This run uses the ASAP7 PDK with modified .lib files. The gates' delay, capacitance and power values were changed, so the results differ from those of the original ASAP7. The other PDK files (.lef, .gds, wire RC) are unchanged.

<file path="src/rtl/tpi_hs_bank.sv">
// Bank of NPORTS bidirectional ports with per-bit DDR behind a synchronous register bus,
// plus an automatic four-phase DAV/ACK handshake engine with a wait-state timeout.
module tpi_hs_bank #(
  parameter int unsigned NPORTS       = 3,
  parameter int unsigned WIDTH        = 8,
  parameter int unsigned AW           = 3,
  parameter int unsigned HS_DATA_PORT = 0,
  parameter int unsigned HS_CTRL_PORT = 2,
  parameter int unsigned HS_DAV_BIT   = 6,
  parameter int unsigned HS_ACK_BIT   = 7,
  parameter int unsigned TIMEOUT      = 1023
) (
  input  logic                    clock,
  input  logic                    reset,
  input  logic                    cs,
  input  logic                    we,
  input  logic [AW-1:0]           addr,
  input  logic [WIDTH-1:0]        wdata,
  output logic [WIDTH-1:0]        rdata,
  output logic                    rvalid,
  input  logic [NPORTS*WIDTH-1:0] pins_in,
  output logic [NPORTS*WIDTH-1:0] pins_out,
  output logic [NPORTS*WIDTH-1:0] pins_oe,
  output logic                    irq
);

  localparam int unsigned NB       = NPORTS * WIDTH;
  localparam int unsigned CW       = (TIMEOUT > 0) ? $clog2(TIMEOUT + 1) : 1;
  localparam int unsigned CtrlAddr = 2 * NPORTS;
  localparam int unsigned StatAddr = 2 * NPORTS + 1;
  localparam int unsigned DavIdx   = HS_CTRL_PORT * WIDTH + HS_DAV_BIT;
  localparam int unsigned AckIdx   = HS_CTRL_PORT * WIDTH + HS_ACK_BIT;
  localparam logic [CW-1:0] TimeoutCnt = CW'(TIMEOUT);

  typedef enum logic [1:0] {StIdle, StWaitAckHi, StWaitAckLo} state_e;

  state_e           state_q, state_d;
  logic [CW-1:0]    cnt_q, cnt_d;
  logic [WIDTH-1:0] latch_q [NPORTS];
  logic [WIDTH-1:0] latch_d [NPORTS];
  logic [WIDTH-1:0] ddr_q   [NPORTS];
  logic [WIDTH-1:0] ddr_d   [NPORTS];
  logic [1:0]       ctrl_q, ctrl_d;
  logic             done_q, done_d;
  logic             to_q, to_d;
  logic             ovr_q, ovr_d;
  logic [NB-1:0]    sync_q, pin_s;
  logic [WIDTH-1:0] rdata_q, rdata_d;
  logic             rvalid_q;

  int unsigned addr_int;
  logic        wr, rd, data_wr, ctrl_wr, stat_rd;
  logic        auto_d, ack_s;
  logic        set_done, set_to;
  logic        dav, busy;

  assign addr_int = 32'(addr);
  assign wr       = cs & we;
  assign rd       = cs & ~we;
  assign data_wr  = wr && (addr_int == HS_DATA_PORT);
  assign ctrl_wr  = wr && (addr_int == CtrlAddr);
  assign stat_rd  = rd && (addr_int == StatAddr);
  assign ack_s    = pin_s[AckIdx];
  // Clearing AUTO aborts on the same edge that stores the new CTRL value.
  assign auto_d   = ctrl_wr ? wdata[0] : ctrl_q[0];

  // Two-flop input synchroniser.
  always_ff @(posedge clock) begin
    if (reset) begin
      sync_q <= '0;
      pin_s  <= '0;
    end else begin
      sync_q <= pins_in;
      pin_s  <= sync_q;
    end
  end

  always_comb begin
    latch_d = latch_q;
    ddr_d   = ddr_q;
    ctrl_d  = ctrl_q;
    if (wr) begin
      for (int unsigned p = 0; p < NPORTS; p++) begin
        if (addr_int == p) latch_d[p] = wdata;
        if (addr_int == NPORTS + p) ddr_d[p] = wdata;
      end
      if (addr_int == CtrlAddr) ctrl_d = wdata[1:0];
    end
  end

  always_ff @(posedge clock) begin
    if (reset) begin
      latch_q <= '{default: '0};
      ddr_q   <= '{default: '0};
      ctrl_q  <= '0;
    end else begin
      latch_q <= latch_d;
      ddr_q   <= ddr_d;
      ctrl_q  <= ctrl_d;
    end
  end

  always_comb begin
    rdata_d = '0;
    for (int unsigned p = 0; p < NPORTS; p++) begin
      if (addr_int == p) begin
        rdata_d = (ddr_q[p] & latch_q[p]) | (~ddr_q[p] & pin_s[p*WIDTH +: WIDTH]);
      end
      if (addr_int == NPORTS + p) rdata_d = ddr_q[p];
    end
    if (addr_int == CtrlAddr) rdata_d = WIDTH'(ctrl_q);
    if (addr_int == StatAddr) rdata_d = WIDTH'({ovr_q, to_q, done_q, busy});
  end

  always_ff @(posedge clock) begin
    if (reset) begin
      rdata_q  <= '0;
      rvalid_q <= 1'b0;
    end else begin
      rvalid_q <= rd;
      if (rd) rdata_q <= rdata_d;
    end
  end

  // A flag-set event on the clearing STATUS read wins over the clear.
  always_comb begin
    done_d = (done_q & ~stat_rd) | set_done;
    to_d   = (to_q & ~stat_rd) | set_to;
    ovr_d  = (ovr_q & ~stat_rd) | (data_wr & busy);
  end

  always_ff @(posedge clock) begin
    if (reset) begin
      done_q <= 1'b0;
      to_q   <= 1'b0;
      ovr_q  <= 1'b0;
    end else begin
      done_q <= done_d;
      to_q   <= to_d;
      ovr_q  <= ovr_d;
    end
  end

  always_ff @(posedge clock) begin
    if (reset) begin
      state_q <= StIdle;
      cnt_q   <= '0;
    end else begin
      state_q <= state_d;
      cnt_q   <= cnt_d;
    end
  end

  always_comb begin
    state_d  = state_q;
    cnt_d    = (cnt_q == '1) ? cnt_q : cnt_q + CW'(1);
    set_done = 1'b0;
    set_to   = 1'b0;
    unique case (state_q)
      StIdle: begin
        cnt_d = cnt_q;
        if (data_wr && ctrl_q[0]) begin
          state_d = StWaitAckHi;
          cnt_d   = '0;
        end
      end
      StWaitAckHi: begin
        if (!auto_d) begin
          state_d = StIdle;
        end else if (ack_s) begin
          state_d = StWaitAckLo;
          cnt_d   = '0;
        end else if (cnt_q == TimeoutCnt) begin
          state_d = StIdle;
          set_to  = 1'b1;
        end
      end
      StWaitAckLo: begin
        if (!auto_d) begin
          state_d = StIdle;
        end else if (!ack_s) begin
          state_d  = StIdle;
          set_done = 1'b1;
        end else if (cnt_q == TimeoutCnt) begin
          state_d = StIdle;
          set_to  = 1'b1;
        end
      end
      default: state_d = StIdle;
    endcase
  end

  always_comb begin
    dav  = (state_q == StWaitAckHi);
    busy = (state_q != StIdle);
  end

  // With AUTO set the engine owns the DAV pin regardless of the host's latch and DDR.
  always_comb begin
    pins_out = '0;
    pins_oe  = '0;
    for (int unsigned p = 0; p < NPORTS; p++) begin
      pins_out[p*WIDTH +: WIDTH] = latch_q[p];
      pins_oe[p*WIDTH +: WIDTH]  = ddr_q[p];
    end
    if (ctrl_q[0]) begin
      pins_out[DavIdx] = dav;
      pins_oe[DavIdx]  = 1'b1;
    end
  end

  assign rdata  = rdata_q;
  assign rvalid = rvalid_q;
  assign irq    = (done_q | to_q) & ctrl_q[1];

endmodule
</file>
<file path="config.mk">
export PLATFORM = asap7
export DESIGN_NAME = tpi_hs_bank
export DESIGN_NICKNAME = d
export VERILOG_FILES = /design/src/rtl/tpi_hs_bank.sv
export SDC_FILE = /design/constraint.sdc
export NUM_CORES = 1
export LEC_CHECK = 0
export BUFFER_PORTS_ARGS = -buffer_cell BUFx2_ASAP7_75t_R
export CORE_AREA = 2 2 14.7 14.9
export CORNER = WC
export DETAILED_ROUTE_END_ITERATION = 8
export DIE_AREA = 0 0 16.7 16.9
export GPL_TIMING_DRIVEN = 0
export HOLD_SLACK_MARGIN = 12.0
export PLACE_DENSITY = 0.77
export SYNTH_ARGS = -nofsm -noshare
export SYNTH_HDL_FRONTEND = slang
export SYNTH_SLANG_ARGS = --single-unit
export WC_NLDM_LIB_FILES = /design/modified/asap7sc7p5t_AO_RVT_SS_nldm_211120.lib /design/modified/asap7sc7p5t_INVBUF_RVT_SS_nldm_220122.lib /design/modified/asap7sc7p5t_OA_RVT_SS_nldm_211120.lib /design/modified/asap7sc7p5t_SIMPLE_RVT_SS_nldm_211120.lib /design/modified/asap7sc7p5t_SEQ_RVT_SS_nldm_220123.lib
</file>
<file path="constraint.sdc">
# times in ps, capacitances in fF
create_clock -name clock -period 330 [get_ports clock]
set_input_delay 66 -clock clock [delete_from_list [all_inputs] [get_ports clock]]
set_output_delay 66 -clock clock [all_outputs]
set_load 5 [all_outputs]
</file>
<file path="asap7_excerpts/config.mk">
# From asap7/config.mk (excerpt)
# A value set with ?= is a default, which the design's own settings replace.
export DONT_USE_CELLS          = *x1p*_ASAP7* *xp*_ASAP7*
export DONT_USE_CELLS          += SDF* ICG*
export MIN_ROUTING_LAYER       ?= M2
export MIN_CLK_ROUTING_LAYER   ?= M4
export MAX_ROUTING_LAYER       ?= M7
</file>
<file path="asap7_excerpts/tech.lef">
# From asap7/lef/asap7_tech_1x_201209.lef (excerpt)
LAYER M2
  TYPE ROUTING ;
  DIRECTION HORIZONTAL ;
  WIDTH 0.018 ;
  PITCH 0.045 0.036 ;
END M2
LAYER M3
  TYPE ROUTING ;
  DIRECTION VERTICAL ;
  PITCH 0.036 ;
  WIDTH 0.018 ;
END M3
LAYER M4
  TYPE ROUTING ;
  DIRECTION HORIZONTAL ;
  PITCH 0.048 ;
  WIDTH 0.024 ;
END M4
LAYER M5
  TYPE ROUTING ;
  DIRECTION VERTICAL ;
  PITCH 0.048 ;
  WIDTH 0.024 ;
END M5
LAYER M6
  TYPE ROUTING ;
  DIRECTION HORIZONTAL ;
  PITCH 0.064 ;
  WIDTH 0.032 ;
END M6
LAYER M7
  TYPE ROUTING ;
  DIRECTION VERTICAL ;
  PITCH 0.064 ;
  WIDTH 0.032 ;
  TYPE ROUTING ;
  DIRECTION VERTICAL ;
END M7
# From asap7/lef/asap7sc7p5t_28_R_1x_220121a.lef (excerpt)
SITE asap7sc7p5t
  CLASS CORE ;
  SIZE 0.054 BY 0.270 ;
END asap7sc7p5t
</file>
<file path="asap7_excerpts/setRC.tcl">
# From asap7/setRC.tcl (excerpt)
# Resistance in kohm and capacitance in fF, per um of wire. Final timing uses extracted values instead.
set_layer_rc -layer M2 -resistance 4.62311E-02 -capacitance 1.84542E-01
set_layer_rc -layer M3 -resistance 3.63251E-02 -capacitance 1.53955E-01
set_layer_rc -layer M4 -resistance 2.03083E-02 -capacitance 1.89434E-01
set_layer_rc -layer M5 -resistance 1.93005E-02 -capacitance 1.71593E-01
set_layer_rc -layer M6 -resistance 1.18619E-02 -capacitance 1.76146E-01
set_layer_rc -layer M7 -resistance 1.25311E-02 -capacitance 1.47030E-01
set_wire_rc -signal -resistance 3.23151E-02 -capacitance 1.73323E-01
set_wire_rc -clock -resistance 5.13971E-02 -capacitance 1.44549E-01
</file>
<file path="asap7_excerpts/modified/cells.lib">
/* modified .lib: these are not the original PDK's values */
/* Excerpt of the modified library that the flow read. It holds, for a selection of cell families,
   the type with the most total area after synthesis (run 1). It also covers part of the worst setup
   path after synthesis (run 1). Delay tables are given for some arcs of that path, cut to the rows
   and columns near its slews and loads. The other tables are samples, cut to their first index
   points. All files have the units and conditions of the first. Everything else is left out. */
/* /design/modified/asap7sc7p5t_AO_RVT_SS_nldm_211120.lib (modified) */
library (asap7sc7p5t_AO_RVT_SS_nldm_211120) {
  delay_model : table_lookup;
  capacitive_load_unit (1,ff);
  leakage_power_unit : "1pW";
  time_unit : "1ps";
  voltage_unit : "1V";
  nom_voltage : 0.63;
  lu_table_template (delay_template_7x7_x1) {
    variable_1 : input_net_transition;
    variable_2 : total_output_net_capacitance;
  }
  cell (AO21x1_ASAP7_75t_R) {
    area : 0.08748;
    leakage_power () {
      value : 2999.67;
    }
    pin (Y) {
      direction : output;
      function : "(A1 * A2) + (B)";
      timing () {
        related_pin : "A1";
        timing_sense : positive_unate;
        timing_type : combinational;
        cell_rise (delay_template_7x7_x1) {
          index_1 ("5, 10, 20");
          index_2 ("0.72, 1.44");
          values ( \
            "20.1149, 24.3952", \
            "21.1443, 25.4271", \
            "23.1352, 27.3901" \
          );
        }
      }
    }
    pin (A1) {
      direction : input;
      capacitance : 0.473346;
      rise_capacitance : 0.473346;
      fall_capacitance : 0.466495;
    }
    pin (A2) {
      direction : input;
      capacitance : 0.485992;
      rise_capacitance : 0.485773;
      fall_capacitance : 0.485992;
    }
    pin (B) {
      direction : input;
      capacitance : 0.48681;
      rise_capacitance : 0.483314;
      fall_capacitance : 0.48681;
    }
  }
}
/* /design/modified/asap7sc7p5t_INVBUF_RVT_SS_nldm_220122.lib (modified) */
library (asap7sc7p5t_INVBUF_RVT_SS_nldm_211120) {
  lu_table_template (delay_template_7x7_x1) {
    variable_1 : input_net_transition;
    variable_2 : total_output_net_capacitance;
  }
  power_lut_template (power_template_7x7_x1) {
    variable_1 : input_transition_time;
    variable_2 : total_output_net_capacitance;
  }
  cell (BUFx2_ASAP7_75t_R) {
    area : 0.0729;
    leakage_power () {
      value : 2263.08;
    }
    pin (Y) {
      direction : output;
      function : "A";
      internal_power () {
        related_pin : "A";
        rise_power (power_template_7x7_x1) {
          index_1 ("5, 10, 20");
          index_2 ("1.44, 2.88");
          values ( \
            "0.256067, 0.26773", \
            "0.252527, 0.263799", \
            "0.244738, 0.25429" \
          );
        }
      }
    }
    pin (A) {
      direction : input;
      capacitance : 0.541955;
      rise_capacitance : 0.541955;
      fall_capacitance : 0.541821;
    }
  }
  cell (BUFx6f_ASAP7_75t_R) {
    area : 0.1458;
    pin (Y) {
      direction : output;
      function : "A";
      timing () {
        related_pin : "A";
        timing_sense : positive_unate;
        timing_type : combinational;
        cell_fall (delay_template_7x7_x1) {
          index_1 ("10, 20, 40");
          index_2 ("2.88, 5.76");
          values ( \
            "22.2861, 25.2059", \
            "25.3512, 28.3294", \
            "31.4061, 34.4047" \
          );
        }
      }
    }
    pin (A) {
      direction : input;
      capacitance : 1.19759;
      rise_capacitance : 1.19759;
      fall_capacitance : 1.19628;
    }
  }
  cell (INVx1_ASAP7_75t_R) {
    area : 0.04374;
    leakage_power () {
      value : 806.16;
    }
    pin (Y) {
      direction : output;
      function : "!A";
      timing () {
        related_pin : "A";
        timing_sense : negative_unate;
        timing_type : combinational;
        cell_rise (delay_template_7x7_x1) {
          index_1 ("5, 10, 20");
          index_2 ("0.72, 1.44");
          values ( \
            "8.74371, 12.8685", \
            "10.3008, 14.4541", \
            "13.3848, 17.6253" \
          );
        }
      }
    }
    pin (A) {
      direction : input;
      capacitance : 0.735033;
      rise_capacitance : 0.735033;
      fall_capacitance : 0.734202;
    }
  }
}
/* /design/modified/asap7sc7p5t_OA_RVT_SS_nldm_211120.lib (modified) */
library (asap7sc7p5t_OA_RVT_SS_nldm_211120) {
  lu_table_template (delay_template_7x7_x1) {
    variable_1 : input_net_transition;
    variable_2 : total_output_net_capacitance;
  }
  power_lut_template (power_template_7x7_x1) {
    variable_1 : input_transition_time;
    variable_2 : total_output_net_capacitance;
  }
  cell (OA211x2_ASAP7_75t_R) {
    area : 0.11664;
    leakage_power () {
      value : 3254.84;
    }
    pin (Y) {
      direction : output;
      function : "(A1 * B * C) + (A2 * B * C)";
      timing () {
        related_pin : "A2";
        timing_sense : positive_unate;
        timing_type : combinational;
        cell_fall (delay_template_7x7_x1) {
          index_1 ("10, 20");
          index_2 ("1.44, 2.88, 5.76");
          values ( \
            "41.0053, 46.0202, 53.9531", \
            "43.0113, 48.0143, 55.9832" \
          );
        }
      }
      internal_power () {
        related_pin : "C";
        when : "(!A1 * A2 * B)";
        rise_power (power_template_7x7_x1) {
          index_1 ("5, 10");
          index_2 ("1.44, 2.88, 5.76");
          values ( \
            "0.203328, 0.208656, 0.216232", \
            "0.202372, 0.207716, 0.215362" \
          );
        }
      }
    }
    pin (A1) {
      direction : input;
      capacitance : 0.438942;
      rise_capacitance : 0.436552;
      fall_capacitance : 0.438942;
    }
    pin (A2) {
      direction : input;
      capacitance : 0.466961;
      rise_capacitance : 0.466961;
      fall_capacitance : 0.466524;
    }
    pin (B) {
      direction : input;
      capacitance : 0.353994;
      rise_capacitance : 0.353994;
      fall_capacitance : 0.349137;
    }
    pin (C) {
      direction : input;
      capacitance : 0.363901;
      rise_capacitance : 0.363901;
      fall_capacitance : 0.357221;
    }
  }
}
/* /design/modified/asap7sc7p5t_SIMPLE_RVT_SS_nldm_211120.lib (modified) */
library (asap7sc7p5t_SIMPLE_RVT_SS_nldm_211120) {
  lu_table_template (delay_template_7x7_x1) {
    variable_1 : input_net_transition;
    variable_2 : total_output_net_capacitance;
  }
  cell (AND2x2_ASAP7_75t_R) {
    area : 0.08748;
    leakage_power () {
      value : 5736.49;
    }
    pin (Y) {
      direction : output;
      function : "(A * B)";
      timing () {
        related_pin : "A";
        timing_sense : positive_unate;
        timing_type : combinational;
        cell_fall (delay_template_7x7_x1) {
          index_1 ("20, 40, 80");
          index_2 ("1.44, 2.88");
          values ( \
            "39.79, 45.2068", \
            "48.235, 53.6315", \
            "62.0618, 67.726" \
          );
        }
      }
    }
    pin (A) {
      direction : input;
      capacitance : 0.52357;
      rise_capacitance : 0.52357;
      fall_capacitance : 0.51147;
    }
    pin (B) {
      direction : input;
      capacitance : 0.573754;
      rise_capacitance : 0.573169;
      fall_capacitance : 0.573754;
    }
  }
  cell (NAND2x1_ASAP7_75t_R) {
    area : 0.08748;
    leakage_power () {
      value : 2539.55;
    }
    pin (Y) {
      direction : output;
      function : "(!A) + (!B)";
      timing () {
        related_pin : "A";
        timing_sense : negative_unate;
        timing_type : combinational;
        cell_rise (delay_template_7x7_x1) {
          index_1 ("5, 10, 20");
          index_2 ("0.72, 1.44");
          values ( \
            "11.0202, 14.5146", \
            "12.2307, 15.7551", \
            "14.8352, 18.3382" \
          );
        }
      }
    }
    pin (A) {
      direction : input;
      capacitance : 0.832409;
      rise_capacitance : 0.832409;
      fall_capacitance : 0.803178;
    }
    pin (B) {
      direction : input;
      capacitance : 0.832;
      rise_capacitance : 0.831917;
      fall_capacitance : 0.832;
    }
  }
  cell (NOR2x1_ASAP7_75t_R) {
    area : 0.08748;
    leakage_power () {
      value : 1771.81;
    }
    pin (Y) {
      direction : output;
      function : "(!A * !B)";
      timing () {
        related_pin : "A";
        timing_sense : negative_unate;
        timing_type : combinational;
        cell_rise (delay_template_7x7_x1) {
          index_1 ("5, 10, 20");
          index_2 ("0.72, 1.44, 2.88");
          values ( \
            "12.8291, 17.1072, 25.57", \
            "14.3307, 18.6405, 27.1381", \
            "16.93, 21.2721, 29.8213" \
          );
        }
      }
    }
    pin (A) {
      direction : input;
      capacitance : 0.996617;
      rise_capacitance : 0.967878;
      fall_capacitance : 0.996617;
    }
    pin (B) {
      direction : input;
      capacitance : 1.01299;
      rise_capacitance : 1.01299;
      fall_capacitance : 1.01117;
    }
  }
  cell (OR2x2_ASAP7_75t_R) {
    area : 0.08748;
    pin (Y) {
      direction : output;
      function : "(A) + (B)";
      timing () {
        related_pin : "B";
        timing_sense : positive_unate;
        timing_type : combinational;
        cell_fall (delay_template_7x7_x1) {
          index_1 ("10, 20, 40");
          index_2 ("1.44, 2.88");
          values ( \
            "29.4968, 33.7788", \
            "31.8118, 36.1039", \
            "36.9297, 41.1879" \
          );
        }
      }
    }
    pin (A) {
      direction : input;
      capacitance : 0.473034;
      rise_capacitance : 0.464643;
      fall_capacitance : 0.473034;
    }
    pin (B) {
      direction : input;
      capacitance : 0.486821;
      rise_capacitance : 0.486821;
      fall_capacitance : 0.485815;
    }
  }
  cell (OR3x1_ASAP7_75t_R) {
    area : 0.08748;
    leakage_power () {
      value : 2715.93;
    }
    pin (Y) {
      direction : output;
      function : "(A) + (B) + (C)";
      timing () {
        related_pin : "C";
        timing_sense : positive_unate;
        timing_type : combinational;
        cell_fall (delay_template_7x7_x1) {
          index_1 ("20, 40, 80");
          index_2 ("0.72, 1.44, 2.88");
          values ( \
            "37.9576, 42.4849, 49.8881", \
            "40.9684, 45.4902, 52.8683", \
            "45.8065, 50.5052, 58.0627" \
          );
        }
      }
    }
    pin (A) {
      direction : input;
      capacitance : 0.549179;
      rise_capacitance : 0.549179;
      fall_capacitance : 0.548439;
    }
    pin (B) {
      direction : input;
      capacitance : 0.510903;
      rise_capacitance : 0.504309;
      fall_capacitance : 0.510903;
    }
    pin (C) {
      direction : input;
      capacitance : 0.511424;
      rise_capacitance : 0.50249;
      fall_capacitance : 0.511424;
    }
  }
}
/* /design/modified/asap7sc7p5t_SEQ_RVT_SS_nldm_220123.lib (modified) */
library (asap7sc7p5t_SEQ_RVT_SS_nldm_220123) {
  lu_table_template (delay_template_7x7) {
    variable_1 : input_net_transition;
    variable_2 : total_output_net_capacitance;
  }
  power_lut_template (passive_power_template_7x1) {
    variable_1 : input_transition_time;
  }
  cell (DFFHQNx1_ASAP7_75t_R) {
    area : 0.2916;
    leakage_power () {
      value : 7587.26;
    }
    pin (QN) {
      direction : output;
      function : "IQN";
      timing () {
        related_pin : "CLK";
        timing_sense : non_unate;
        timing_type : rising_edge;
        cell_fall (delay_template_7x7) {
          index_1 ("5, 10");
          index_2 ("2.88, 5.76");
          values ( \
            "74.0701, 89.6826", \
            "75.5639, 91.1807" \
          );
        }
      }
    }
    pin (CLK) {
      direction : input;
      capacitance : 0.424306;
      rise_capacitance : 0.424239;
      fall_capacitance : 0.424306;
      internal_power () {
        when : "(!D * !QN)";
        fall_power (passive_power_template_7x1) {
          index_1 ("5, 10");
          values ( \
            "0.568641, 0.565991" \
          );
        }
      }
    }
    pin (D) {
      direction : input;
      capacitance : 0.49849;
      rise_capacitance : 0.49849;
      fall_capacitance : 0.492724;
    }
    ff (IQN,IQNN) {
      clocked_on : "CLK";
      next_state : "!D";
    }
  }
}
</file>
(results with the modified .lib)
-- After elaboration in Yosys (flattened, before gate mapping)
Index checks and enable logic that the tools add are counted.
- register bits after elaboration: 122
- bits in latches: 0
- RAM bits: 0
- ROM bits: 0
- input bits: 39
- output and inout port bits: 58
- word-level logic and storage cells: 99
- memories kept: 0
- $add $sub $neg: 1
- multiply operators: 0
- divide/modulo/power cells: 0
- magnitude comparators: 0
- equality and inequality tests: 11
- shifts and indexed selects: 0
- mux-type cells: 32
- bitwise gates (word level): 25
- reductions and logical operators: 14
- operators with widths (cell ; count):
    $mux W8 ; 8
    $and A8 B8 Y8 ; 6
    $mux W10 ; 4
    $logic_not A32 Y1 ; 1
    $not A8 Y8 ; 3
    $or A8 B8 Y8 ; 3
    $pmux W10 S2 ; 1
    $reduce_and A2 Y1 ; 7
    $eq A3 B3 Y1 const B ; 4
    $mux W2 ; 6
    $mux W1 ; 11
    $add A10 B1 Y10 const B ; 1
    $eq A10 B10 Y1 const B ; 1
    $and A1 B1 Y1 ; 7
    $eq A3 B2 Y1 const B ; 2
    $pmux W2 S3 ; 1
    $logic_and A1 B1 Y1 ; 4
    $or A1 B1 Y1 ; 4
    $eq A3 B1 Y1 const B ; 1
    $eq A2 B1 Y1 const B ; 1
    $eq A2 B2 Y1 const B ; 1
    $logic_not A2 Y1 ; 1
    $ne A2 B2 Y1 const B ; 1
    $not A1 Y1 ; 2
    other kinds (2) ; 2

-- Logic depth before layout (Yosys ltp)
Gate-level depths: netlist (run 1).
- depth after elaboration: 11
- gate-level depth with buffers: 9
- gate-level depth less buffers: 5

-- Worst setup path after synthesis (run 1)
OpenSTA, ideal clock, no wires.
- kind: reg-to-reg
- from: reg state_q[1]
- to: reg cnt_q[5]
- arrival time: 341.9 ps
- data required time: 323.8 ps
- path slack: -18.2 ps
- cell stages (with the launch flop): 7
- path buffers: 1
- clock period less this slack: 348.2 ps
- cells stage by stage: DFFHQNx1 AND2x2 OA31x2 OR3x1 OR2x2 OA211x2 BUFx6f
- longest elaborated chain between the ends: 2
- RTL lines (what ; line ; RTL):
    start, declared ; 37 ; state_e state_q, state_d;
    start signal, assigned ; 146 ; state_q <= StIdle;
    start signal, assigned ; 149 ; state_q <= state_d;
    $eq A2 B1 Y1 / $logic_not A2 Y1 (equally long branches) ; 159 ; unique case (state_q)
    $pmux W10 S2 / $ne A2 B2 Y1 (equally long branches) ; n/a ;
    end signal, assigned ; 150 ; cnt_q <= cnt_d;
    end, declared ; 38 ; logic [CW-1:0] cnt_q, cnt_d;
Several ways; a longest one is shown, not always the timed one.
A chain may end at the register's enable or synchronous reset.

-- Worst setup path in the final report (run 1)
- from: reg state_q[0]
- to: out pins_out[22]
- longest elaborated chain between the ends: 2
- RTL lines (what ; line ; RTL):
    $eq A2 B1 Y1 ; 194 ; dav = (state_q == StWaitAckHi);
    $mux W1 ; 206 ; if (ctrl_q[0]) begin
    end, declared ; 22 ; output logic [NPORTS*WIDTH-1:0] pins_out,
No other way between the ends.

-- Cells and area after synthesis (run 1), for the excerpt's cell types
- cells by type (cell ; count ; total area (um^2)):
    DFFHQNx1 ; 122 ; 35.575
    BUFx2 ; 118 ; 8.602
    OA211x2 ; 56 ; 6.532
    NAND2x1 ; 60 ; 5.249
    AND2x2 ; 45 ; 3.937
    INVx1 ; 69 ; 3.018
    NOR2x1 ; 27 ; 2.362
    AO21x1 ; 26 ; 2.274
    OR3x1 ; 20 ; 1.750
    OR2x2 ; 16 ; 1.400
    BUFx6f ; 3 ; 0.437
    types not in the excerpt (21) ; 88 ; 10.498
    total ; 650 ; 81.633

-- Slew, load and delay along the worst setup path after synthesis (run 1)
OpenSTA, ideal clock, no wires.
- kind: reg-to-reg
- clock arrival at the launching flip-flop: 0.0 ps
- arc by arc (cell ; arc ; edge in and out ; slew at the input (ps) ; fanout ; output load (fF) ; cell delay (ps)):
    DFFHQNx1 ; CLK to QN ; rise to fall ; 0.0 ; 8 ; 4.53 ; 81.5
    AND2x2 ; A to Y ; fall to fall ; 57.6 ; 3 ; 2.54 ; 58.5
    OA31x2 ; B1 to Y ; fall to fall ; 24.9 ; 10 ; 6.47 ; 53.6
    OR3x1 ; C to Y ; fall to fall ; 36.5 ; 4 ; 2.69 ; 51.4
    OR2x2 ; B to Y ; fall to fall ; 31.2 ; 2 ; 1.05 ; 33.5
    OA211x2 ; A2 to Y ; fall to fall ; 13.0 ; 1 ; 1.20 ; 40.8
    BUFx6f ; A to Y ; fall to fall ; 19.1 ; 1 ; 0.49 ; 22.6
- arrival time: 341.9 ps
- data required time: 323.8 ps
- path slack: -18.2 ps

(results with the modified .lib)
==> flow_summary_export.csv, run 1 <==
group,metric,value,unit
worst_setup_path,reg2reg_depth,8,
route,viasPerCell,6.62,
sta,finalHoldViolCount,0,
floorplan,io_pins,97,
sta,tightest_slew,106,ps
yosys,syn_inst,650,
sta,whs,15.4,ps
worst_setup_path,r2r_end,"cnt_q[9]$_SDFFE_PP0P_",
sta,setup_viol,13,
pwr,power,1.08,mW
global_routing,grt.overflow.total,0,
route,drtIter0Drc,142,
sta,timing.final.ws_setup,-32.1,ps
yosys,yosys_warnings,1,
pwr,vdd_ir_drop_max,4.18,mV
placed_design,pre_cts_ws,-71.1,ps
yosys,synth_seq_cells,122,
route,wl_per_cell,2.09,um
sta,final.min_clock_period,362,ps
route,ant_nets,0,
cts,cts.clk_slew.worst_paths,18,ps
worst_setup_path,reg2reg_slack,-24,ps
finish,fin_util,66.4,%
worst_setup_path,worstPathRequired,264,ps
worst_setup_path,start_kind,"flop",
worst_setup_path,crit_type,"reg2out",
placed_design,place_area,91.6,um^2
yosys,ys.flop_type,"DFFHQNx1",
worst_setup_path,critical_path.endpoint,"pins_out[22]",
worst_setup_path,cp_max_fo,7,
floorplan,dieArea,282,um^2
yosys,async_flop_share,0,%
placed_design,post-dp-hpwl,1440,um
pwr,power.density,10200,mW/mm^2
yosys,syn_avg_cell_area,0.126,um^2
placed_design,port_buffers,95,
floorplan,rows,47,
sta,slew_viol_final,0,
finish,stdcell_count,988,
yosys,syn_nets,689,
cts,clock_sink_count,122,
route,drc,0,
sta,tns,-144,ps
cts,cts_root_buf,"BUFx4",
route,first_pass_iters,4,
pwr,combinationalPowerShare,11.1,%
sta,period_share,110,%
floorplan,start_util,50.9,%
sta,relSlewSlack,66.8,%
pwr,p_clk_share,46.5,%
pwr,p_sw_share,17.0,%
cts,numCtsBuffers,17,
worst_setup_path,cp-end-kind,"primary output",
global_routing,grt_first_pass_wirelength,3070,um
yosys,synth_area,81.6,um^2
placed_design,dpl.cell_count,839,
worst_setup_path,rr_startpoint,"state_q[1]$_SDFFE_PP0P_",
worst_hold_path,hold_class,"in2reg",
cts,cts_buffer_depth,2,
finish,drive_gt1_share,58.3,%
cts,cts_tree,"built",
sta,skew,6.98,ps
yosys,ys_top_cells_by_area,"DFFHQNx1 44%, BUFx2 11%, OA211x2 8.0%",
global_routing,grt_max_degree,17,
run,drv_cap,0,
yosys,synth_largest_area_cell,"DFFHQNx1",
route,vias,6540,
global_routing,grt_pass1_vias,5978,
floorplan,die_w,16.7,um
pwr,switching_power,0.184,mW
finish,layout.nets,925,
pwr,power.internal,0.894,mW
sta,fmax,2760,MHz
yosys,synth_top_area_share,43.6,%
finish,num_antenna_cells,0,
finish,design_area,106,um^2
status,failed_checks,"setup timing",
yosys,ys_types,32,
pwr,p_leak,2740,nW
route,wirelength,2060,um
cts,htreeDepth,4,
yosys,seq_area_frac_synth,43.6,%
worst_setup_path,arrival,296,ps
placed_design,gp_congestion,0.582,
global_routing,grt_util_all_layers,8.58,%
worst_setup_path,crit_path_start,"state_q[0]$_SDFFE_PP0P_",
status,status,"complete, but fails checks",
finish,area_growth,30.3,%
floorplan,die_h,16.9,um
cts,clock_latency,110,ps
sta,rsz0062_at_grt,"yes",
pwr,seqPwrFrac,42.4,%
floorplan,coreArea,160,um^2
cell usage after synthesis, drive strengths merged (2+ instances only):
cell type and number:
NOR2 27, AOI21 5, OA222 2, AND2 45, OR3 20, AND3 15
DFFHQN 122, AO32 4, OAI21 8, OA211 56, NAND2 60, AND5 2
OR4 12, AO21 26, OA22 3, AND4 3, OR2 16, AOI221 6
BUF 126, OA33 3, OA21 12, INV 71
sequential cells by signal, summed over array words and instances (netlist names), 2 cells and up:
| name | flops |
|---|---|
| rdata | 8 |
| sync_q | 24 |
| pins_out | 23 |
| state_q | 2 |
| pins_oe | 23 |
| ctrl_q | 2 |
| pin_s | 24 |
| cnt_q | 10 |
power groups by stage:
| stage | Clock (mW) | Combinational, mW | Sequential (mW) |
|---|---|---|---|
| 2_1_floorplan | 0 | 0.0686 | 0.470 |
| 3_3_place_gp | 0 | 0.0963 | 0.471 |
| 3_5_place_dp | 0 | 0.0969 | 0.471 |
| 4_1_cts | 0.503 | 0.111 | 0.458 |
| 5_1_grt | 0.516 | 0.124 | 0.458 |
| 6_report | 0.503 | 0.120 | 0.458 |
placed cells by master, fill, tap and decap left out, types with 4 or more instances in the layout:
cell type	n
NAND2x1	59
NOR2x1	26
AND2x2	44
AO32x1	4
INVx3	4
AND3x2	6
OR2x2	16
BUFx3	37
OR4x1	11
OAI21x1	8
DFFHQNx1	122
OA211x2	56
BUFx4f	9
INVx2	5
AND3x1	9
BUFx10	17
OA21x2	12
AO21x1	26
AOI21x1	5
BUFx6f	11
INVx1	69
OR3x1	20
AOI221x1	6
BUFx2	285
what timing repair did:
action,CTS,global route
resized for setup,22,44
hold endpoints to repair,28,17
pin swaps,12,15
endpoints found under the setup margin,42,48
setup buffers,48,36
hold buffers,32,17
per-layer routing:
metal | global-route usage [%] | up-vias | wire length, um
M1 | - | 2535 | -
M2 | 17.7 | 3450 | 708
M3 | 17.9 | 483 | 1040
M4 | 3.40 | 72 | 246
M5 | 2.53 | 0 | 66
M6 | 0 | 0 | 0
M7 | 0 | - | 0
layout make-up:
type	instances	area, um^2
Sequential cell	122	35.6
Clock buffer	20	3.92
Fill cell	758	53.9
Buffer	116	8.95
Inverter	71	3.15
Clock inverter	7	0.452
Multi-Input combinational cell	331	33.6
Tap cell	94	2.74
Timing Repair Buffer	227	18.0
cell families (layout without fill, tap and decap cells):
family	count (synthesis)	in the layout	share of synthesized area, %
buffers and inverters	197	441	15.4
AND/OR/NAND/NOR	201	201	22.0
flip-flops	122	122	43.6
AO/OA/AOI/OAI	130	130	18.9
critical path, stage by stage (launching register included):
cell and delay [ps]:
DFFHQNx1 92, OR3x1 48, OAI21x1 12, BUFx3 33
worst min path at each step:
| stage | startpoint | slack, ps | end | depth (start not counted) |
|---|---|---|---|---|
| 4_1_cts | pins_in[8] | 12 | sync_q[8]$_SDFF_PP0_ | 3 |
| 3_5_place_dp | sync_q[19]$_SDFF_PP0_ | 60 | pin_s[19]$_SDFF_PP0_ | 1 |
| 5_1_grt | pins_in[14] | 12 | sync_q[14]$_SDFF_PP0_ | 3 |
| 2_1_floorplan | sync_q[0]$_SDFF_PP0_ | 59 | pin_s[0]$_SDFF_PP0_ | 1 |
| 6_report | pins_in[14] | 15 | sync_q[14]$_SDFF_PP0_ | 3 |
| 3_3_place_gp | sync_q[11]$_SDFF_PP0_ | 59 | pin_s[11]$_SDFF_PP0_ | 1 |
Power figures use the tool's default switching activity.
==> run 2, diff against run 1 <==
--- a/config.mk
+++ b/config.mk
@@ -6,13 +6,15 @@
 export NUM_CORES = 1
 export LEC_CHECK = 0
 export BUFFER_PORTS_ARGS = -buffer_cell BUFx2_ASAP7_75t_R
-export CORE_AREA = 2 2 14.7 14.9
+export CORE_AREA = 2 2 14.1 14.3
 export CORNER = WC
+export CTS_CLUSTER_DIAMETER = 10
 export DETAILED_ROUTE_END_ITERATION = 8
-export DIE_AREA = 0 0 16.7 16.9
+export DIE_AREA = 0 0 16.1 16.3
 export GPL_TIMING_DRIVEN = 0
 export HOLD_SLACK_MARGIN = 12.0
-export PLACE_DENSITY = 0.77
+export PLACE_DENSITY = 0.8
+export REMOVE_ABC_BUFFERS = 1
 export SYNTH_ARGS = -nofsm -noshare
 export SYNTH_HDL_FRONTEND = slang
 export SYNTH_SLANG_ARGS = --single-unit
==> constraint.sdc (replaced) <==
# times in ps, capacitances in fF
create_clock -name clock -period 390 [get_ports clock]
set_input_delay 78 -clock clock [delete_from_list [all_inputs] [get_ports clock]]
set_output_delay 78 -clock clock [all_outputs]
set_load 5 [all_outputs]
(results with the modified .lib)
==> flow_summary_export.csv, run 2 (synthesized netlist as in run 1, its figures left out) <==
group,metric,value,unit
placed_design,dpl.cell_count,710,
floorplan,dieArea,262,um^2
cts,cts_tree,"built",
global_routing,grt_first_pass_wirelength,2570,um
placed_design,post-dp-hpwl,1150,um
worst_setup_path,reg2reg_slack,17,ps
placed_design,place_area,82.2,um^2
worst_setup_path,arrival,299,ps
route,drc,0,
cts,cts_buffer_depth,2,
sta,tightest_slew,281,ps
placed_design,port_buffers,96,
worst_setup_path,cp-end-kind,"primary output",
sta,tns,0,ps
sta,final.min_clock_period,377,ps
global_routing,grt_util_all_layers,7.68,%
finish,fin_util,63.6,%
pwr,vdd_ir_drop_max,6.38,mV
pwr,p_leak,2260,nW
floorplan,rows,44,
cts,clock_latency,111,ps
finish,multi_input_area,33.5,um^2
finish,drive_gt1_share,45.3,%
sta,fmax,2650,MHz
cts,numCtsBuffers,17,
floorplan,start_util,57.1,%
global_routing,grt_pass1_vias,5038,
floorplan,coreArea,143,um^2
worst_setup_path,crit_path_start,"state_q[0]$_SDFFE_PP0P_",
worst_setup_path,reg2reg_depth,6,
sta,slew_viol_final,0,
finish,nFillCells,701,
worst_setup_path,crit_type,"reg2out",
cts,clock_sink_count,122,
cts,htreeDepth,4,
route,wl_per_cell,2.15,um
run,drv_cap,0,
finish,area_growth,11.4,%
cts,cts_root_buf,"BUFx4",
finish,layout.nets,710,
sta,setup_viol,0,
floorplan,die_w,16.1,um
route,first_pass_iters,3,
finish,stdcell_count,772,
sta,relSlewSlack,12.1,%
finish,seq_area,35.6,um^2
worst_setup_path,start_kind,"flop",
finish,final_common_cell,"BUFx2",
finish,num_antenna_cells,0,
worst_setup_path,cp_max_fo,7,
pwr,power,1.08,mW
finish,mostFrequentLayoutCells,"126 x BUFx2, 122 x DFFHQNx1, 68 x INVx1, 60 x NAND2x1, 56 x OA211x2",
global_routing,grt_max_degree,36,
route,ant_nets,0,
worst_setup_path,r2r_end,"cnt_q[6]$_SDFFE_PP0P_",
sta,period_share,96.7,%
pwr,power.density,11900,mW/mm^2
route,wirelength,1660,um
worst_setup_path,worstPathRequired,312,ps
floorplan,io_pins,97,
worst_hold_path,holdPathStages,3,
route,vias,5444,
placed_design,gp_congestion,0.548,
sta,skew,8.23,ps
finish,top_regs,"pin_s (24), sync_q (24)",
worst_setup_path,critical_path.endpoint,"pins_out[22]",
route,viasPerCell,7.05,
worst_setup_path,rr_startpoint,"state_q[0]$_SDFFE_PP0P_",
sta,finalHoldViolCount,0,
cts,cts.clk_slew.worst_paths,19,ps
global_routing,grt.overflow.total,0,
worst_hold_path,hold_class,"in2reg",
status,status,"completed",
route,drtIter0Drc,136,
finish,design_area,91.0,um^2
floorplan,die_h,16.3,um
run 2: routing by layer:
layer  global-route usage (%)  wire length, um  vias up
M1                          -                -     2110
M2                       15.4              585     2904
M3                       15.1              783      347
M4                       4.44              213       83
M5                       2.62               77        0
M6                     0.0700                0        0
M7                     0.0436                0        -
run 2: power breakdown:
part / switching, mW / internal, mW
registers: 0.00567 / 0.382
clock network: 0.123 / 0.498
logic: 0.0315 / 0.0418
total: 0.161 / 0.921
run 2: layout make-up:
type | instances | area share [%]
flip-flops and latches | 122 | 39.1
multi-input cells | 331 | 36.8
clock buffers | 26 | 6.71
inverters | 71 | 3.46
repair buffers | 128 | 10.6
clock inverters | 6 | 0.481
well taps | 88 | 2.82
run 2: repair_timing:
| item | in CTS | in global routing |
|---|---|---|
| hold buffers | 25 | 0 |
| setup buffers | 1 | 4 |
| endpoints found under the hold margin | 25 | 0 |
| endpoints found under the setup margin | 7 | 1 |
| gates resized for setup | 1 | 0 |
| pin swaps | 0 | 0 |
run 2: worst max-delay path, stage by stage (launching register included):
cell and delay, ps:
DFFHQNx1 87, OR3x1 47, OAI21x1 13, BUFx2 40
run 2: how the worst min path moves through the flow:
stage / from / endpoint / slack (ps)
finish: we / rvalid$_SDFF_PP0_ / 17
global route: wdata[4] / pins_oe[12]$_SDFFE_PP0P_ / 13
CTS: we / rvalid$_SDFF_PP0_ / 18
detailed placement: sync_q[7]$_SDFF_PP0_ / pin_s[7]$_SDFF_PP0_ / 60
global placement: sync_q[13]$_SDFF_PP0_ / pin_s[13]$_SDFF_PP0_ / 59
floorplan: sync_q[0]$_SDFF_PP0_ / pin_s[0]$_SDFF_PP0_ / 58
run 2: stage by stage:
step,setup slack [ps],hold slack (ps)
finish,13.0,16.9
global route,-0.603,13.2
CTS,7.13,17.6
detailed placement,-117,60.1
global placement,-361,59.3
floorplan,-68.6,58.3
==> run 3, diff against run 2 <==
--- a/config.mk
+++ b/config.mk
@@ -5,15 +5,15 @@
 export SDC_FILE = /design/constraint.sdc
 export NUM_CORES = 1
 export LEC_CHECK = 0
-export BUFFER_PORTS_ARGS = -buffer_cell BUFx2_ASAP7_75t_R
-export CORE_AREA = 2 2 14.1 14.3
+export CORE_AREA = 2 2 13.5 13.7
 export CORNER = WC
 export CTS_CLUSTER_DIAMETER = 10
 export DETAILED_ROUTE_END_ITERATION = 8
-export DIE_AREA = 0 0 16.1 16.3
+export DIE_AREA = 0 0 15.5 15.7
+export DONT_BUFFER_PORTS = 1
 export GPL_TIMING_DRIVEN = 0
 export HOLD_SLACK_MARGIN = 12.0
-export PLACE_DENSITY = 0.8
+export PLACE_DENSITY = 0.81
 export REMOVE_ABC_BUFFERS = 1
 export SYNTH_ARGS = -nofsm -noshare
 export SYNTH_HDL_FRONTEND = slang
(results with the modified .lib)
==> flow_summary_export.csv, run 3 (synthesized netlist as in run 1, its figures left out) <==
group,metric,value,unit
worst_hold_path,holdPathStages,2,
worst_setup_path,rr_startpoint,"cnt_q[0]$_SDFFE_PP0P_",
floorplan,dieArea,243,um^2
global_routing,grt_max_degree,37,
sta,rsz0062_at_grt,"no",
placed_design,post-dp-hpwl,1120,um
worst_setup_path,start_kind,"flop",
floorplan,io_pins,97,
cts,clock_sink_count,122,
sta,fmax,2680,MHz
cts,cts.clk_slew.worst_paths,19,ps
sta,whs,13.4,ps
worst_setup_path,reg2reg_slack,27,ps
worst_hold_path,hold_class,"in2reg",
worst_setup_path,arrival,295,ps
route,drc,0,
floorplan,coreArea,130,um^2
cts,cts_tree,"built",
sta,slew_viol_final,0,
global_routing,grt.overflow.total,0,
cts,hold_buffers,60,
sta,skew,7.12,ps
sta,setup_viol,0,
cts,htreeDepth,4,
worst_hold_path,whs_endpoint,"pin_s[12]$_SDFF_PP0_",
global_routing,grt_pass1_vias,4786,
route,wirelength,1650,um
finish,final_common_cell,"DFFHQNx1",
sta,tns,0,ps
worst_setup_path,cp_max_fo,8,
worst_hold_path,hold_start,"reset",
pwr,vdd_ir_drop_max,6.13,mV
cts,postCtsSetupBuffers,0,
finish,num_antenna_cells,0,
route,drtIter0Drc,118,
sta,relSlewSlack,41.6,%
sta,tightest_slew,187,ps
worst_setup_path,worstPathRequired,312,ps
worst_setup_path,cp-end-kind,"primary output",
sta,finalHoldViolCount,0,
floorplan,start_util,62.9,%
worst_setup_path,r2r_end,"cnt_q[4]$_SDFFE_PP0P_",
finish,area_growth,5.72,%
floorplan,die_w,15.5,um
route,vias,5178,
finish,mostFrequentLayoutCells,"122 x DFFHQNx1, 68 x INVx1, 61 x BUFx2, 60 x NAND2x1, 56 x OA211x2",
worst_setup_path,crit_type,"reg2out",
worst_setup_path,path_cells,"INVx1 > OR3x1 > OAI21x1",
cts,clock_latency,109,ps
worst_setup_path,reg2reg_depth,5,
worst_setup_path,cp_num_buf_inv,1,
route,wl_m4,202,um
placed_design,gp_congestion,0.548,
worst_setup_path,slowest_stage,"DFFHQNx1",
run,drv_cap,0,
floorplan,die_h,15.7,um
sta,final.min_clock_period,373,ps
cts,cts_buffer_depth,2,
status,status,"completed",
pwr,power.density,12600,mW/mm^2
finish,layout.nets,645,
cts,cts_root_buf,"BUFx4",
pwr,p_leak,2120,nW
floorplan,rows,42,
cts,numCtsBuffers,17,
route,wl_per_cell,2.35,um
finish,drive_gt1_share,39.4,%
placed_design,port_buffers,0,
route,wl_m3,807,um
route,m2_length,568,um
global_routing,grt_util_all_layers,8.17,%
route,ant_nets,0,
global_routing,grt_first_pass_wirelength,2510,um
worst_setup_path,critPathMaxStageDelay,93,ps
worst_setup_path,cpLargestDelayFamily,"flip-flops",
sta,period_share,95.6,%
route,viasPerCell,7.37,
finish,top_regs,"pin_s (24), sync_q (24)",
route,first_pass_iters,4,
run 3: cell types whose count changed in the layout (fill, tap and decap cells not counted), sizes merged:
cell  change
BUF      -65
run 3: layout make-up:
| type | count | area [um^2] |
|---|---|---|
| Sequential cell | 122 | 35.6 |
| Inverter | 71 | 3.15 |
| Fill cell | 623 | 43.5 |
| Clock buffer | 26 | 6.21 |
| Timing Repair Buffer | 63 | 5.04 |
| Tap cell | 84 | 2.45 |
| Multi-Input combinational cell | 331 | 33.4 |
| Clock inverter | 6 | 0.423 |
run 3: power breakdown:
part | total, mW | internal [mW] | switching [mW]
combinational | 0.0656 | 0.0354 | 0.0290
sequential | 0.388 | 0.382 | 0.00575
clock | 0.630 | 0.507 | 0.123
total | 1.08 | 0.924 | 0.158
run 3: worst max path at each step:
stage / slack, ps / end / cells after the start / start
2_1_floorplan: -69 / state_q[1]$_SDFFE_PP0P_ / 3 / reset
6_report: 17 / pins_out[22] / 3 / state_q[1]$_SDFFE_PP0P_
3_5_place_dp: -42 / cnt_q[2]$_SDFFE_PP0P_ / 5 / addr[2]
3_3_place_gp: -176 / state_q[1]$_SDFFE_PP0P_ / 3 / reset
4_1_cts: 15 / pins_out[22] / 3 / state_q[1]$_SDFFE_PP0P_
5_1_grt: 7 / pins_out[22] / 3 / state_q[1]$_SDFFE_PP0P_
run 3: metrics by stage:
step | power [mW] | cell area (um^2) | utilization, % | instances | worst slack [ps]
global route | 1.10 | 86.3 | 66.5 | 703 | 6.65
floorplan | 0.439 | 72.2 | - | 524 | -68.6
CTS | 1.08 | 86.2 | 66.4 | 702 | 15.2
global placement | 0.444 | 74.6 | 57.5 | 608 | -176
detailed placement | 0.446 | 75.1 | 57.9 | 610 | -41.6
finish | 1.08 | 86.3 | 66.5 | 703 | 17.1
run 3: per-layer routing:
layer / share of wire (%) / track usage (%) / vias to the layer above
M1: - / - / 1980
M2: 34 / 16.0 / 2760
M3: 49 / 16.8 / 352
M4: 12 / 4.21 / 86
M5: 4.3 / 2.81 / 0
M6: 0 / 0 / 0
M7: 0 / 0 / -
